===== config.mk =====
export PLATFORM = ihp-sg13g2
export DESIGN_NAME = compare_monitor_flat
export DESIGN_NICKNAME = d
export VERILOG_FILES = /design/src/rtl/compare_monitor_pkg.sv /design/src/rtl/compare_monitor_if.sv /design/src/rtl/compare_monitor_sat_counter.sv /design/src/rtl/compare_monitor.sv /design/src/flat_wrapper.sv
export SDC_FILE = /design/constraint.sdc
export NUM_CORES = 1
export LEC_CHECK = 0
export BUFFER_PORTS_ARGS = -buffer_cell sg13g2_buf_4
export CORE_MARGIN = 30
export CORE_UTILIZATION = 30
export CTS_CLUSTER_DIAMETER = 120
export DETAILED_ROUTE_END_ITERATION = 8
export PLACE_DENSITY = 0.57
export SLEW_MARGIN = 0
export SYNTH_ARGS = -nofsm -noshare
export SYNTH_HDL_FRONTEND = slang
export SYNTH_SLANG_ARGS = --single-unit

===== constraint.sdc =====
create_clock -name clk -period 2.7 [get_ports clk]
set_input_delay 0.675 -clock clk [delete_from_list [all_inputs] [get_ports clk]]
set_output_delay 0.675 -clock clk [all_outputs]
set_load 0.005 [all_outputs]

===== src/rtl/compare_monitor_pkg.sv =====
// compare_monitor_pkg
//   Shared types and constants for the comparator stability monitor.
//   - state_t    : qualification FSM states
//   - CODE_*     : {GT,LT,EQ} sample encodings
//   - is_onehot  : true when a sample code is a single valid flag
package compare_monitor_pkg;

    typedef enum logic [1:0] {
        S_IDLE,
        S_QUAL,
        S_STABLE
    } state_t;

    localparam logic [2:0] CODE_GT   = 3'b100;
    localparam logic [2:0] CODE_LT   = 3'b010;
    localparam logic [2:0] CODE_EQ   = 3'b001;
    localparam logic [2:0] CODE_NONE = 3'b000;

    function automatic logic is_onehot(input logic [2:0] code);
        return (code == CODE_GT) || (code == CODE_LT) || (code == CODE_EQ);
    endfunction

endpackage


===== src/rtl/compare_monitor_if.sv =====
// compare_monitor_if
//   Groups the comparator flags, sample controls and monitor results.
//   master : drives GT/LT/EQ/en/clr, observes the results
//   slave  : the monitor; consumes the flags, drives the results
interface compare_monitor_if #(
    parameter int unsigned CNT_W = 8
);
    logic             GT;
    logic             LT;
    logic             EQ;
    logic             en;
    logic             clr;
    logic             stable_gt;
    logic             stable_lt;
    logic             stable_eq;
    logic             change;
    logic [CNT_W-1:0] gt_cnt;
    logic [CNT_W-1:0] lt_cnt;
    logic [CNT_W-1:0] eq_cnt;
    logic             err;

    modport master (
        output GT, LT, EQ, en, clr,
        input  stable_gt, stable_lt, stable_eq, change,
        input  gt_cnt, lt_cnt, eq_cnt, err
    );

    modport slave (
        input  GT, LT, EQ, en, clr,
        output stable_gt, stable_lt, stable_eq, change,
        output gt_cnt, lt_cnt, eq_cnt, err
    );
endinterface


===== src/rtl/compare_monitor_sat_counter.sv =====
// sat_counter
//   Saturating up-counter for stable-declaration events.
//   clk     : clock
//   reset_n : asynchronous active-low reset
//   clr     : synchronous clear (wins over inc)
//   inc     : increment by one, holding at all-ones
//   count   : current count
module sat_counter #(
    parameter int unsigned CNT_W = 8
) (
    input  logic             clk,
    input  logic             reset_n,
    input  logic             clr,
    input  logic             inc,
    output logic [CNT_W-1:0] count
);

    logic [CNT_W-1:0] count_q;
    logic [CNT_W-1:0] count_d;

    always_comb begin
        count_d = count_q;
        if (clr) begin
            count_d = '0;
        end else if (inc && (count_q != '1)) begin
            count_d = count_q + 1'b1;
        end
    end

    always_ff @(posedge clk or negedge reset_n) begin
        if (!reset_n) begin
            count_q <= '0;
        end else begin
            count_q <= count_d;
        end
    end

    assign count = count_q;

endmodule


===== src/rtl/compare_monitor.sv =====
// compare_monitor
//   Watches the registered GT/LT/EQ flags of an upstream comparator and
//   declares a stable result after STABLE_CYCLES identical valid samples.
//   clk     : clock
//   reset_n : asynchronous active-low reset
//   bus     : compare_monitor_if.slave
//             in : GT, LT, EQ, en (sample enable), clr (sync clear)
//             out: stable_gt/lt/eq, change pulse, gt/lt/eq_cnt, sticky err
module compare_monitor
    import compare_monitor_pkg::*;
#(
    parameter int unsigned STABLE_CYCLES = 3,
    parameter int unsigned CNT_W         = 8
) (
    input  logic                 clk,
    input  logic                 reset_n,
    compare_monitor_if.slave     bus
);

    localparam logic [7:0] STABLE_N = 8'(STABLE_CYCLES);

    logic [2:0] code;
    logic       valid;
    logic       invalid;
    logic [2:0] samp;

    state_t     state_q,  state_d;
    logic [2:0] cand_q,   cand_d;
    logic [7:0] streak_q, streak_d;
    logic [2:0] stable_q, stable_d;
    logic       change_q, change_d;
    logic       err_q,    err_d;

    logic [7:0] streak_inc;
    logic       declare;
    logic       inc_gt, inc_lt, inc_eq;

    // Invalid (multi-hot) samples are folded into "none" for the FSM.
    assign code       = {bus.GT, bus.LT, bus.EQ};
    assign valid      = is_onehot(code);
    assign invalid    = (code != CODE_NONE) && !valid;
    assign samp       = valid ? code : CODE_NONE;
    assign streak_inc = streak_q + 8'd1;

    // State register
    always_ff @(posedge clk or negedge reset_n) begin
        if (!reset_n) begin
            state_q  <= S_IDLE;
            cand_q   <= '0;
            streak_q <= '0;
            stable_q <= '0;
            change_q <= 1'b0;
            err_q    <= 1'b0;
        end else begin
            state_q  <= state_d;
            cand_q   <= cand_d;
            streak_q <= streak_d;
            stable_q <= stable_d;
            change_q <= change_d;
            err_q    <= err_d;
        end
    end

    // Next-state logic
    always_comb begin
        state_d  = state_q;
        cand_d   = cand_q;
        streak_d = streak_q;
        if (bus.clr) begin
            state_d  = S_IDLE;
            cand_d   = '0;
            streak_d = '0;
        end else if (bus.en) begin
            case (state_q)
                S_IDLE: begin
                    if (valid) begin
                        state_d  = S_QUAL;
                        cand_d   = samp;
                        streak_d = 8'd1;
                    end
                end
                S_QUAL: begin
                    if (!valid) begin
                        state_d  = S_IDLE;
                        streak_d = '0;
                    end else if (samp == cand_q) begin
                        streak_d = streak_inc;
                        if (streak_inc == STABLE_N) begin
                            state_d = S_STABLE;
                        end
                    end else begin
                        cand_d   = samp;
                        streak_d = 8'd1;
                    end
                end
                S_STABLE: begin
                    if (!valid) begin
                        state_d  = S_IDLE;
                        streak_d = '0;
                    end else if (samp == cand_q) begin
                        if (streak_q != 8'hFF) begin
                            streak_d = streak_inc;
                        end
                    end else begin
                        state_d  = S_QUAL;
                        cand_d   = samp;
                        streak_d = 8'd1;
                    end
                end
                default: begin
                    state_d  = S_IDLE;
                    streak_d = '0;
                end
            endcase
        end
    end

    // Output logic: declaration happens on the edge that completes the streak.
    always_comb begin
        declare  = !bus.clr && bus.en && (state_q == S_QUAL) && valid &&
                   (samp == cand_q) && (streak_inc == STABLE_N);
        stable_d = stable_q;
        change_d = 1'b0;
        err_d    = err_q;
        if (bus.clr) begin
            stable_d = '0;
            err_d    = 1'b0;
        end else if (bus.en) begin
            err_d = err_q | invalid;
            if (declare) begin
                stable_d = cand_q;
                change_d = (cand_q != stable_q);
            end
        end
        inc_gt = declare && (cand_q == CODE_GT);
        inc_lt = declare && (cand_q == CODE_LT);
        inc_eq = declare && (cand_q == CODE_EQ);
    end

    sat_counter #(.CNT_W(CNT_W)) u_gt_cnt (
        .clk     (clk),
        .reset_n (reset_n),
        .clr     (bus.clr),
        .inc     (inc_gt),
        .count   (bus.gt_cnt)
    );

    sat_counter #(.CNT_W(CNT_W)) u_lt_cnt (
        .clk     (clk),
        .reset_n (reset_n),
        .clr     (bus.clr),
        .inc     (inc_lt),
        .count   (bus.lt_cnt)
    );

    sat_counter #(.CNT_W(CNT_W)) u_eq_cnt (
        .clk     (clk),
        .reset_n (reset_n),
        .clr     (bus.clr),
        .inc     (inc_eq),
        .count   (bus.eq_cnt)
    );

    assign bus.stable_gt = stable_q[2];
    assign bus.stable_lt = stable_q[1];
    assign bus.stable_eq = stable_q[0];
    assign bus.change    = change_q;
    assign bus.err       = err_q;

endmodule

===== src/flat_wrapper.sv =====
// flat-port wrapper written by rule: the top's interface ports become plain ports
module compare_monitor_flat import compare_monitor_pkg::*;
#(
    parameter int unsigned STABLE_CYCLES = 3,
    parameter int unsigned CNT_W         = 8
)
  (clk, reset_n, bus_GT, bus_LT, bus_EQ, bus_en, bus_clr, bus_stable_gt, bus_stable_lt, bus_stable_eq, bus_change, bus_gt_cnt, bus_lt_cnt, bus_eq_cnt, bus_err);
  compare_monitor_if #(.CNT_W(CNT_W)) bus_i ();
  input  logic clk;
  input  logic reset_n;
  input wire logic [$bits(bus_i.GT)-1:0] bus_GT;
  input wire logic [$bits(bus_i.LT)-1:0] bus_LT;
  input wire logic [$bits(bus_i.EQ)-1:0] bus_EQ;
  input wire logic [$bits(bus_i.en)-1:0] bus_en;
  input wire logic [$bits(bus_i.clr)-1:0] bus_clr;
  output wire logic [$bits(bus_i.stable_gt)-1:0] bus_stable_gt;
  output wire logic [$bits(bus_i.stable_lt)-1:0] bus_stable_lt;
  output wire logic [$bits(bus_i.stable_eq)-1:0] bus_stable_eq;
  output wire logic [$bits(bus_i.change)-1:0] bus_change;
  output wire logic [$bits(bus_i.gt_cnt)-1:0] bus_gt_cnt;
  output wire logic [$bits(bus_i.lt_cnt)-1:0] bus_lt_cnt;
  output wire logic [$bits(bus_i.eq_cnt)-1:0] bus_eq_cnt;
  output wire logic [$bits(bus_i.err)-1:0] bus_err;
  assign bus_i.GT = bus_GT;
  assign bus_i.LT = bus_LT;
  assign bus_i.EQ = bus_EQ;
  assign bus_i.en = bus_en;
  assign bus_i.clr = bus_clr;
  assign bus_stable_gt = bus_i.stable_gt;
  assign bus_stable_lt = bus_i.stable_lt;
  assign bus_stable_eq = bus_i.stable_eq;
  assign bus_change = bus_i.change;
  assign bus_gt_cnt = bus_i.gt_cnt;
  assign bus_lt_cnt = bus_i.lt_cnt;
  assign bus_eq_cnt = bus_i.eq_cnt;
  assign bus_err = bus_i.err;
  compare_monitor #(.STABLE_CYCLES(STABLE_CYCLES), .CNT_W(CNT_W)) u_core (.clk(clk), .reset_n(reset_n), .bus(bus_i));
endmodule

======== After elaboration in Yosys (flattened, before gate mapping) ========
Cells that the tools add are included.
W data, S select, Z words.
operators by class
  $add $sub $neg .......................... 4
  equality and inequality tests ........... 22
  mux-type cells .......................... 39
  bitwise operators ....................... 1
  reductions and logical operators ........ 29
operator list
  kind                   number
  $mux W8                14
  $add A8 B1 Y8 const B  4
  $ne A8 B8 Y1 const B   4
  $mux W3                9
  $pmux W8 S3            1
  $mux W2                8
  $logic_and A1 B1 Y1    12
  $ne A4 B4 Y1 const B   3
  $reduce_and A5 Y1      2
  $reduce_bool A2 Y1     5
  $eq A8 B2 Y1 const B   1
  $eq A3 B1 Y1 const B   2
  $eq A3 B2 Y1 const B   2
  $eq A3 B3 Y1 const B   2
  $pmux W2 S3            1
  $pmux W3 S2            1
  $reduce_bool A3 Y1     2
  $mux W1                5
  $ne A5 B5 Y1 const B   1
  $eq A3 B3 Y1           1
  $ne A3 B1 Y1 const B   1
  $ne A3 B2 Y1 const B   1
  $ne A3 B3 Y1           1
  $ne A3 B3 Y1 const B   1
  other kinds (9)        11
storage, ports and cells
  bits in registers ....................... 42
  bits of input ports ..................... 7
  output and inout bits ................... 29
  logic and storage cells ................. 104

======== Logic depth before layout (Yosys ltp) ========
Gate-level depths: netlist of run 1.
  depth in word-level cells ............... 11
  mapped depth ............................ 10
  depth with buffers taken out ............ 7

======== By module ========
Synthesis of run 1 repeated with hierarchy kept, for this count alone.
second synthesis, totals
  cells, all modules ...................... 323
  area, all modules ....................... 4773.6 um^2
by module, submodules not included
  module                              times used  cells an instance  area each (um^2)  sequential area each (um^2)
  compare_monitor                     1           193                2601.7            881.8
  sat_counter at u_core.u_eq_cnt ...  2           43                 720.3             391.9
  sat_counter at u_core.u_lt_cnt      1           44                 731.2             391.9

======== Worst setup path after synthesis of run 1 ========
Ideal clock, no wire load.
  path type ............................... input to register
  from .................................... input port bus_GT
  to ...................................... register u_core.u_eq_cnt.count_q[6] (netlist: u_core.u_eq_cnt.count[6])
  library setup time ...................... 117 ps
  data arrival time ....................... 1873 ps
  required time ........................... 2583 ps
  slack ................................... 710 ps
  stages on the path ...................... 10
  path buffers ............................ 3
  cell sequence ........................... buf_8 > or4_1 > o21ai_1 > o21ai_1 > a221oi_1 > buf_2 > nand4_1 > buf_4 > or4_1 > nand2_1
between the ends
  word-level cells in the longest chain between the ends .. 10
  elaborated cells between the ends (all ways) .. 13
  those cells by class .................... eq/ne (4); mux (1); reduce/logical (8)
RTL lines
  item                                                 line                               source
  start: declaration                                   flat_wrapper.sv:11                 input wire logic [$bits(bus_i.GT)-1:0] bus_GT;
  $eq A3 B3 Y1 / $eq A3 B2 Y1 (equally long branches)  compare_monitor_pkg.sv:20          return (code == CODE_GT) || (code == CODE_LT) || (code == CODE_EQ);
  $logic_or A1 B1 Y1 (2 in series)                     compare_monitor_pkg.sv:20
  $mux W3                                              compare_monitor.sv:42              assign samp = valid ? code : CODE_NONE;
  $eq A3 B3 Y1                                         compare_monitor.sv:121             (samp == cand_q) && (streak_inc == STABLE_N);
  $logic_and A1 B1 Y1 (*)                              compare_monitor.sv:120             declare = !bus.clr && bus.en && (state_q == S_QUAL) && valid &&
  $logic_and A1 B1 Y1 (*)                              compare_monitor.sv:121
  $logic_and A1 B1 Y1 (*)                              compare_monitor.sv:137             inc_eq = declare && (cand_q == CODE_EQ);
  $logic_and A1 B1 Y1 (*)                              compare_monitor_sat_counter.sv:25  end else if (inc && (count_q != '1)) begin
  $reduce_bool A2 Y1 (no line) (*)                     --
  end signal: assignment                               compare_monitor_sat_counter.sv:34  count_q <= count_d;
  end: declaration                                     compare_monitor_sat_counter.sv:18  logic [CNT_W-1:0] count_q;
Mark *: on every way between the ends. The rest lies on a longest branch, timed or not.
A chain may end at the register's enable or synchronous reset.

======== Worst setup path in the final report of run 1 ========
  from .................................... input port bus_EQ
  to ...................................... register u_core.u_eq_cnt.count_q[3] (netlist: u_core.u_eq_cnt.count[3])
between the ends
  word-level cells in the longest chain between the ends .. 10
  elaborated cells between the ends (all ways) .. 13
  those cells by class .................... eq/ne (4); mux (1); reduce/logical (8)
RTL lines
  item                                                 line                               source
  start: declaration                                   flat_wrapper.sv:13                 input wire logic [$bits(bus_i.EQ)-1:0] bus_EQ;
  $eq A3 B3 Y1 / $eq A3 B2 Y1 (equally long branches)  compare_monitor_pkg.sv:20
  $logic_or A1 B1 Y1 (2 in series)                     compare_monitor_pkg.sv:20
  $mux W3                                              compare_monitor.sv:42
  $eq A3 B3 Y1                                         compare_monitor.sv:121
  $logic_and A1 B1 Y1 (*)                              compare_monitor.sv:120
  $logic_and A1 B1 Y1 (*)                              compare_monitor.sv:121
  $logic_and A1 B1 Y1 (*)                              compare_monitor.sv:137
  $logic_and A1 B1 Y1 (*)                              compare_monitor_sat_counter.sv:25
  $reduce_bool A2 Y1 (no line) (*)                     --
Marks and branches as above.

==> results of run 1 <==
## routing by layer
| layer | vias to the layer above | global-route usage | part of all wire |
|---|---|---|---|
| Metal5 | - | 0 | 0 |
| Metal4 | 0 | 0 | 0.012 |
| Metal3 | 14 | 0.0611 | 0.45 |
| Metal2 | 1012 | 0.0922 | 0.54 |
| Metal1 | 1211 | - | - |
## stage by stage
stage	std cells	hold WS, ns	util	cell area (sq um)	setup slack (ns)
after floorplan	310	0.269	-	4650	0.710
after global placement	352	0.280	0.344	5160	0.403
after detailed placement	352	0.282	0.344	5160	0.377
after CTS	367	0.297	0.355	5320	0.625
after global routing	367	0.320	0.355	5320	0.489
final	367	0.288	0.355	5320	0.618
## registers in the layout, summed over array words and instances (netlist names)
| register | flops |
|---|---|
| u_core.cand_q | 3 |
| u_core.bus.err | 1 |
| u_core.u_gt_cnt.count | 8 |
| u_core.stable_q | 3 |
| u_core.streak_q | 8 |
| u_core.state_q | 2 |
| u_core.u_lt_cnt.count | 8 |
| u_core.u_eq_cnt.count | 8 |
| u_core.bus.change | 1 |
## power by group through the flow
stage / registers, mW / clock network (mW) / logic (mW)
6_report: 0.848 / 0.276 / 0.0685
5_1_grt: 0.847 / 0.314 / 0.0775
4_1_cts: 0.848 / 0.288 / 0.0695
3_5_place_dp: 0.860 / 0 / 0.0691
3_3_place_gp: 0.860 / 0 / 0.0691
2_1_floorplan: 0.858 / 0 / 0.0444
## kinds of logic after synthesis
kind of cell / count (synthesis)
xor gates and xnor gates: 11
AOI/OAI and AO/OA: 69
buffers and inverters: 41
DFF: 42
and+or+nand+nor: 141
muxes: 6
## tightest hold or removal path, cell delays in order (launching register included)
cell and delay, ns:
dfrbpq_1 0.19, a21oi_1 0.04, nor2_1 0.03
## cell usage after synthesis (all sizes together)
master / number / area [sq um]
dfrbpq: 42 / 2060
o21ai: 30 / 272
nor2: 26 / 196
inv: 24 / 131
a21oi: 22 / 200
nand3: 21 / 191
nand2: 20 / 145
buf: 17 / 176
a21o: 14 / 178
nor2b: 13 / 118
and2: 10 / 92.5
nor3: 8 / 72.6
xor2: 8 / 116
nand3b: 7 / 88.9
and4: 6 / 87.1
mux2: 6 / 109
nand2b: 5 / 45.4
nand4: 5 / 54.4
or2: 5 / 45.4
or4: 5 / 72.6
or3: 4 / 50.8
and3: 3 / 38.1
nor4: 3 / 32.7
xnor2: 3 / 43.5
a221oi: 2 / 29.0
a22oi: 1 / 10.8
## layout make-up
class,instances,area share
clock buffers,9,0.0245
clock inverters,6,0.00614
inverters,24,0.0245
multi-input cells,227,0.430
flip-flops and latches,42,0.387
repair buffers,59,0.128
## worst max-delay path by stage
| stage | startpoint | end | slack [ns] | cells after the start |
|---|---|---|---|---|
| after floorplan | bus_GT | u_core.u_eq_cnt.count[6]$_DFFE_PN0P_ | 0.71 | 10 |
| after global placement | bus_EQ | u_core.u_eq_cnt.count[3]$_DFFE_PN0P_ | 0.40 | 10 |
| after detailed placement | bus_EQ | u_core.u_eq_cnt.count[1]$_DFFE_PN0P_ | 0.38 | 10 |
| after CTS | bus_EQ | u_core.u_eq_cnt.count[3]$_DFFE_PN0P_ | 0.63 | 10 |
| after global routing | bus_EQ | u_core.u_lt_cnt.count[2]$_DFFE_PN0P_ | 0.49 | 10 |
| final | bus_EQ | u_core.u_eq_cnt.count[3]$_DFFE_PN0P_ | 0.62 | 10 |
==> flow_summary.json, run 1 <==
{
  "wirelength_um": 9130,
  "drv_fanout": 0,
  "clk_latency_ns": 0.23,
  "avgSynthCellArea_sq_um": 15.0,
  "grt_pass1_vias": 2292,
  "syn_nets": 317,
  "drv_slew": 0,
  "r2r_setup_slack_ns": 0.96,
  "io_buffer_count": 35,
  "die_w_um": 185,
  "status": "complete, no violations",
  "holdPathStages": 2,
  "cp_cell_sequence": "buf_4 -> buf_1 -> nor2_2 -> nand4_1 -> and2_2 -> a221oi_1 -> nand4_1 -> buf_1 -> or4_1 -> nand2_1",
  "slowest_delay_ns": 0.29,
  "p_seq_frac": 0.711,
  "post_drt_wl_per_cell_um": 24.9,
  "critical_path_required_ns": 2.82,
  "cts_resized": 0,
  "clk_pin_slew_ns": 0.05,
  "die_y_um": 185,
  "routed_via_density": 6.10,
  "layout_common_cells": "buf_4 (44), dfrbpq_1 (42), o21ai_1 (30), inv_1 (30)",
  "start_util": 0.311,
  "root_buffer": "buf_4",
  "synthMuxAreaShare": 0.0234,
  "cts.sinks": 42,
  "fin_worst_skew_ns": 0.00522,
  "syn_inst": 310,
  "drt-initial-drc-count": 108,
  "whs_endpoint": "u_core.bus.err$_DFFE_PN0P_",
  "p_comb_frac": 0.057,
  "multi_input_area_sq_um": 2290,
  "power_mw": 1.19,
  "dieArea_sq_um": 34000,
  "synth.distinct_cells": 31,
  "area.growth.synth_to_final_pct": 14.4,
  "final_antenna_net_count": 0,
  "min_from": "u_core.bus.err$_DFFE_PN0P_",
  "pwr-share-clk": 0.231,
  "drive_gt1_frac": 0.128,
  "critPathLaunchType": "input port",
  "tightest_slew_ns": 0.401,
  "hold_viol": 0,
  "fmax_mhz": 480,
  "fin_setup_tns_ns": 0,
  "rsz0062_at_grt": "false",
  "rows": 32,
  "synth_seq_area_share": 0.442,
  "grt_pass1_wl_um": 14600,
  "io_pins": 36,
  "route.metal4.wl_um": 114,
  "ys_warn_count": 1,
  "r2r_end": "u_core.u_eq_cnt.count[3]$_DFFE_PN0P_",
  "power.density_nw_per_um2": 224,
  "cts_tree": "built",
  "cp-end-kind": "flip-flop",
  "core_sq_um": 15000,
  "worstRegToRegCells": 8,
  "grt_overflow_total": 0,
  "path_max_fanout": 8,
  "groute.usage.overall": 0.0375,
  "regArea_sq_um": 2060,
  "synth_comb_area_leader": "simple AND/OR/NAND/NOR gates",
  "p_sw_mw": 0.193,
  "layout_commonest_cell": "buf_4",
  "synthSimpleGateAreaFrac": 0.286,
  "cts_made_buffers": 9,
  "metal2Wirelength_um": 4910,
  "route.metal3.wl_um": 4110,
  "drcViolationCount": 0,
  "ir_drop_mv": 4.19,
  "postCtsSetupRepairBufs": 0,
  "drt_first_pass_iters": 4,
  "synth_xor_area_frac": 0.0343,
  "power_report.internal_total_mw": 0.999,
  "synth-seq-cells": 42,
  "power_switching_share": 0.162,
  "num_vias": 2237,
  "synth-compound-area-share": 0.148,
  "grt_max_degree": 9,
  "cap_viol_max_count": 0,
  "syn_area_sq_um": 4650,
  "final-setup-viol-count": 0,
  "arrival_ns": 2.20,
  "r2r-start": "u_core.streak_q[0]$_DFFE_PN0P_",
  "h-tree-depth": 3,
  "min_period_ns": 2.08,
  "nets": 370,
  "diodes": 0,
  "hold_buffers": 0,
  "hpwl_um": 7190,
  "relSlewSlack": 0.840,
  "path_class": "in2reg",
  "cpMaxStageDelayCell": "nand4_1",
  "clk_path_buf_depth": 2,
  "antenna_found_initial": 0,
  "place_congestion": 0.487,
  "fin_crit_sh": 0.771,
  "nFillCells": 976,
  "leakage_nw": 625,
  "hp-class": "reg2reg",
  "path_buf_inv": 3,
  "n_tap_cell": 0,
  "crit_family": "simple AND/OR/NAND/NOR gates"
}
Note: power is estimated with default switching activity, not from simulation.
==> run 2, diff against run 1 <==
==> constraint.sdc (replaced) <==
create_clock -name clk -period 2.02 [get_ports clk]
set_input_delay 0.505 -clock clk [delete_from_list [all_inputs] [get_ports clk]]
set_output_delay 0.505 -clock clk [all_outputs]
set_load 0.005 [all_outputs]
==> run 2 against run 1 <==
  * First-iteration DRC count is 11% higher
  * Worst hold slack worse by 0.0019 ns
  * Global-route usage about the same
  * Non-clock buffer count rose by 8
  * Via count grew 0.45%
  * Die area stayed put
  * Largest power group unchanged
  * Core utilization increased by 0.45 points
  * Critical path depth is 1 lower
  * Clock power up 32%
  * Critical path type unchanged
  * Worst setup slack got worse by 0.36 ns
  * Register-to-register slack lost 0.69 ns
==> flow_summary.json, run 2 (synthesized netlist as in run 1, its figures left out) <==
{
  "rows": 32,
  "clk_pin_slew_ns": 0.04,
  "critical_path_required_ns": 2.12,
  "routed_via_density": 5.99,
  "path_max_fanout": 8,
  "post_drt_wl_per_cell_um": 24.6,
  "hpwl_um": 7280,
  "grt_use_metal3": 0.0597,
  "hold_viol": 0,
  "num_vias": 2247,
  "stdcell_area_sq_um": 5390,
  "nFillCells": 992,
  "die_y_um": 185,
  "drv_fanout": 0,
  "h-tree-depth": 3,
  "area.growth.synth_to_final_pct": 15.8,
  "hp-class": "reg2reg",
  "io_buffer_count": 35,
  "holdWs_ns": 0.286,
  "path_class": "in2reg",
  "leakage_nw": 619,
  "drive_gt1_frac": 0.131,
  "diodes": 0,
  "io_pins": 36,
  "nets": 378,
  "relSlewSlack": 0.901,
  "cap_viol_max_count": 0,
  "power.density_nw_per_um2": 296,
  "cts_resized": 0,
  "critPathLaunchType": "input port",
  "rsz0062_at_grt": "false",
  "fin_worst_skew_ns": 0.00570,
  "arrival_ns": 1.86,
  "drt-initial-drc-count": 120,
  "layout_commonest_cell": "buf_4",
  "placed_cells": 360,
  "n_tap_cell": 0,
  "cpMaxStageDelayCell": "nand2_1",
  "stdcell_count": 375,
  "tightest_slew_ns": 0.249,
  "clk_latency_ns": 0.23,
  "grt_overflow_total": 0,
  "cts.sinks": 42,
  "power_mw": 1.59,
  "ir_drop_mv": 2.11,
  "drt_first_pass_iters": 5,
  "grt_max_degree": 9,
  "cp_common_cell": "buf_1",
  "cp_cell_sequence": "buf_4 -> buf_1 -> nand4_1 -> and2_2 -> a221oi_1 -> buf_1 -> nand2_1 -> or3_1 -> a21oi_1",
  "status": "complete, no violations",
  "drcViolationCount": 0,
  "drv_slew": 0,
  "postCtsSetupRepairBufs": 0,
  "layout_common_cells": "buf_4 (45), dfrbpq_1 (42), o21ai_1 (30), inv_1 (30), buf_1 (30)",
  "fin_setup_tns_ns": 0,
  "dieArea_sq_um": 34000,
  "core_sq_um": 15000,
  "cp-end-kind": "flip-flop",
  "fin_crit_sh": 0.872,
  "groute.usage.overall": 0.0380,
  "slowest_delay_ns": 0.22,
  "fmax_mhz": 568,
  "hold_buffers": 0,
  "cts_made_buffers": 9,
  "final-setup-viol-count": 0,
  "min_period_ns": 1.76,
  "die_w_um": 185,
  "placement.cell_area_sq_um": 5230,
  "wirelength_um": 9210,
  "grt_pass1_wl_um": 15000,
  "clk_path_buf_depth": 2,
  "antenna_found_initial": 0,
  "root_buffer": "buf_4",
  "place_congestion": 0.484,
  "top_usage_layer": "Metal2",
  "start_util": 0.311,
  "use_metal4": 0.000651,
  "final_antenna_net_count": 0,
  "grt_pass1_vias": 2348,
  "cts_tree": "built",
  "grt_util_metal2": 0.0953
}
-- run 2: cell types whose count changed in the layout (fill, tap and decap cells not counted), sizes merged --
cell,before,now
buf,68,76
-- run 2: final cells by class --
cell class	count	area, sq um	area share
Clock buffer	9	131	0.0242
Multi-Input combinational cell	227	2290	0.425
Sequential cell	42	2060	0.382
Inverter	24	131	0.0242
Timing Repair Buffer	67	749	0.139
Clock inverter	6	32.7	0.00606
-- run 2: report_power, final --
group | switching [mW] | internal [mW]
clock | 0.192 | 0.173
combinational | 0.0580 | 0.0368
sequential | 0.00549 | 1.13
-- run 2: final timing paths --
check / start / endpoint / slack, ns / cells past startpoint
min in group asynchronous: reset_n / u_core.bus.err$_DFFE_PN0P_ / 0.48 / 1
hold reg to reg: u_core.bus.err$_DFFE_PN0P_ / u_core.bus.err$_DFFE_PN0P_ / 0.29 / 2
hold / removal: u_core.bus.err$_DFFE_PN0P_ / u_core.bus.err$_DFFE_PN0P_ / 0.29 / 2
setup reg to reg: u_core.streak_q[0]$_DFFE_PN0P_ / u_core.u_gt_cnt.count[5]$_DFFE_PN0P_ / 0.27 / 8
setup / recovery: bus_GT / u_core.u_gt_cnt.count[5]$_DFFE_PN0P_ / 0.26 / 9
max in group asynchronous: reset_n / u_core.u_eq_cnt.count[1]$_DFFE_PN0P_ / 1.12 / 3
-- run 2: stage by stage --
step / util / worst slack [ns]
2_1_floorplan: - / 0.200
3_3_place_gp: 0.349 / 0.0893
3_5_place_dp: 0.349 / 0.0405
4_1_cts: 0.360 / 0.250
5_1_grt: 0.360 / 0.0854
6_report: 0.360 / 0.258
-- run 2: worst max-delay path, delay by kind of cell --
family / cells / cell delay, ns
AO/OA/AOI/OAI: 2 / 0.26
buffers and inverters: 3 / 0.37
AND/OR/NAND/NOR: 4 / 0.71
-- run 2: metal layers --
layer	wire length [um]	share of wire
Metal5	0	0
Metal4	157	0.017
Metal3	4040	0.44
Metal2	5010	0.54
==> run 3, diff against run 2 <==
==> constraint.sdc (replaced) <==
create_clock -name clk -period 2.02 [get_ports clk]
set_input_delay 0 -clock clk [delete_from_list [all_inputs] [get_ports clk]]
set_output_delay 0 -clock clk [all_outputs]
set_load 0.005 [all_outputs]
==> run 3 against run 2 <==
  * Critical path type is now reg2reg
  * Count of clock-buffer cells in the layout did not move
  * Global-route usage is 0.16 points lower
  * Critical endpoint is now u_core.u_lt_cnt.count[3]$_DFFE_PN0P_
  * Largest cell class unchanged
  * Die area unchanged
  * Highest routed layer unchanged
  * Combinational power about the same
  * Fmax grew 0.23%
  * Critical path depth is the same
  * Worst setup slack improved by 0.0040 ns
  * Clock skew rose by 0.0030 ns
  * Sequential power about the same
  * Wire length fell by 2.8%
  * First-iteration DRC count decreased by 6.7%
==> flow_summary.json, run 3 (synthesized netlist as in run 1, its figures left out) <==
{
  "status": "complete, no violations",
  "clk_pin_slew_ns": 0.04,
  "grt_pass1_wl_um": 14300,
  "rows": 32,
  "area.growth.synth_to_final_pct": 15.2,
  "n_tap_cell": 0,
  "routed_via_density": 6.02,
  "pwr-share-clk": 0.230,
  "fin_worst_skew_ns": 0.00871,
  "nets": 373,
  "hold_buffers": 2,
  "power_report.internal_total_mw": 1.34,
  "groute.usage.overall": 0.0363,
  "root_buffer": "buf_4",
  "antenna_found_initial": 0,
  "drcViolationCount": 0,
  "multi_input_area_sq_um": 2290,
  "hp-class": "in2reg",
  "layout_commonest_cell": "buf_4",
  "drt-initial-drc-count": 112,
  "drv_slew": 0,
  "postCtsSetupRepairBufs": 0,
  "fin_setup_tns_ns": 0,
  "holdWs_ns": 0.0230,
  "tightest_slew_ns": 0.330,
  "io_pins": 36,
  "power.density_nw_per_um2": 298,
  "holdPathStages": 3,
  "min_period_ns": 1.76,
  "die_y_um": 185,
  "drt_first_pass_iters": 4,
  "cp-startpoint": "u_core.cand_q[0]$_DFFE_PN0P_",
  "nFillCells": 987,
  "dieArea_sq_um": 34000,
  "worstRegToRegCells": 9,
  "io_buffer_count": 35,
  "core_sq_um": 15000,
  "ir_drop_mv": 2.63,
  "cap_viol_max_count": 0,
  "slowest_delay_ns": 0.28,
  "cp-end-kind": "flip-flop",
  "p_sw_mw": 0.257,
  "p_comb_frac": 0.060,
  "grt_max_degree": 9,
  "layout_common_cells": "buf_4 (44), dfrbpq_1 (42), o21ai_1 (30), inv_1 (30), buf_1 (25)",
  "leakage_nw": 620,
  "drv_fanout": 0,
  "power_switching_share": 0.161,
  "p_seq_frac": 0.711,
  "hold_viol": 0,
  "final-setup-viol-count": 0,
  "wirelength_um": 8960,
  "path_class": "reg2reg",
  "cp_cell_sequence": "buf_1 -> nand2_1 -> o21ai_1 -> o21ai_1 -> a221oi_1 -> and4_1 -> buf_1 -> nand3_1 -> a21oi_1",
  "r2r-start": "u_core.cand_q[0]$_DFFE_PN0P_",
  "grt_pass1_vias": 2265,
  "critPathLaunchType": "flip-flop",
  "cts.sinks": 42,
  "drive_gt1_frac": 0.127,
  "fmax_mhz": 569,
  "num_vias": 2227,
  "post_drt_wl_per_cell_um": 24.2,
  "cts_tree": "built",
  "clk_latency_ns": 0.23,
  "grt_overflow_total": 0,
  "h-tree-depth": 3,
  "cts_made_buffers": 9,
  "regArea_sq_um": 2060,
  "relSlewSlack": 0.868,
  "path_max_fanout": 7,
  "rsz0062_at_grt": "false",
  "diodes": 0,
  "place_congestion": 0.488,
  "pre_cts_slack_ns": 0.283,
  "arrival_ns": 1.86,
  "clk_path_buf_depth": 2,
  "hpwl_um": 7220,
  "postLayoutSetupSlackWorst_ns": 0.262,
  "cpMaxStageDelayCell": "and4_1",
  "final_antenna_net_count": 0,
  "start_util": 0.311,
  "cts_resized": 0,
  "min_from": "bus_GT",
  "die_w_um": 185,
  "fin_crit_sh": 0.870,
  "critical_path_required_ns": 2.12
}
-- run 3: power by group through the flow --
| stage | sequential (mW) | clock (mW) | combinational, mW |
|---|---|---|---|
| after floorplan | 1.15 | 0 | 0.0593 |
| after global placement | 1.15 | 0 | 0.0928 |
| after detailed placement | 1.15 | 0 | 0.0931 |
| after CTS | 1.13 | 0.381 | 0.0961 |
| after global routing | 1.13 | 0.412 | 0.107 |
| final | 1.13 | 0.367 | 0.0952 |
-- run 3: critical path, delay by kind of cell (launching register included) --
family / cells / cell delay [ns]
compound gates: 4 / 0.61
buf+inv: 2 / 0.32
flops: 1 / 0.23
simple gates: 3 / 0.48
-- run 3: layout make-up --
| type | instances | area share |
|---|---|---|
| clock buffers | 9 | 0.0244 |
| clock inverters | 6 | 0.00609 |
| inverters | 24 | 0.0244 |
| multi-input cells | 227 | 0.427 |
| flip-flops and latches | 42 | 0.384 |
| repair buffers | 62 | 0.135 |
-- run 3: metrics by stage --
stage                     std cells  cell area, sq um  power [mW]  utilization
after floorplan                 310              4650        1.21            -
after global placement          353              5170        1.24        0.345
after detailed placement        353              5170        1.24        0.345
after CTS                       370              5360        1.61        0.358
after global routing            370              5360        1.65        0.358
final                           370              5360        1.60        0.358
-- run 3: path summary, 6_finish.rpt --
check,end,slack [ns]
hold reg to reg,u_core.bus.err$_DFFE_PN0P_,0.29
max in group asynchronous,u_core.u_gt_cnt.count[1]$_DFFE_PN0P_,1.13
setup reg to reg,u_core.u_lt_cnt.count[3]$_DFFE_PN0P_,0.26
setup / recovery,u_core.u_lt_cnt.count[3]$_DFFE_PN0P_,0.26
min in group asynchronous,u_core.bus.err$_DFFE_PN0P_,0.35
hold / removal,u_core.cand_q[1]$_DFFE_PN0P_,0.02
-- run 3: metal layers --
metal	vias to the layer above	part of all wire	wire [um]	global-route usage
Metal5	-	0	0	0
Metal4	0	0.012	106	0
Metal3	21	0.46	4140	0.0622
Metal2	992	0.53	4710	0.0855
Metal1	1214	-	-	-
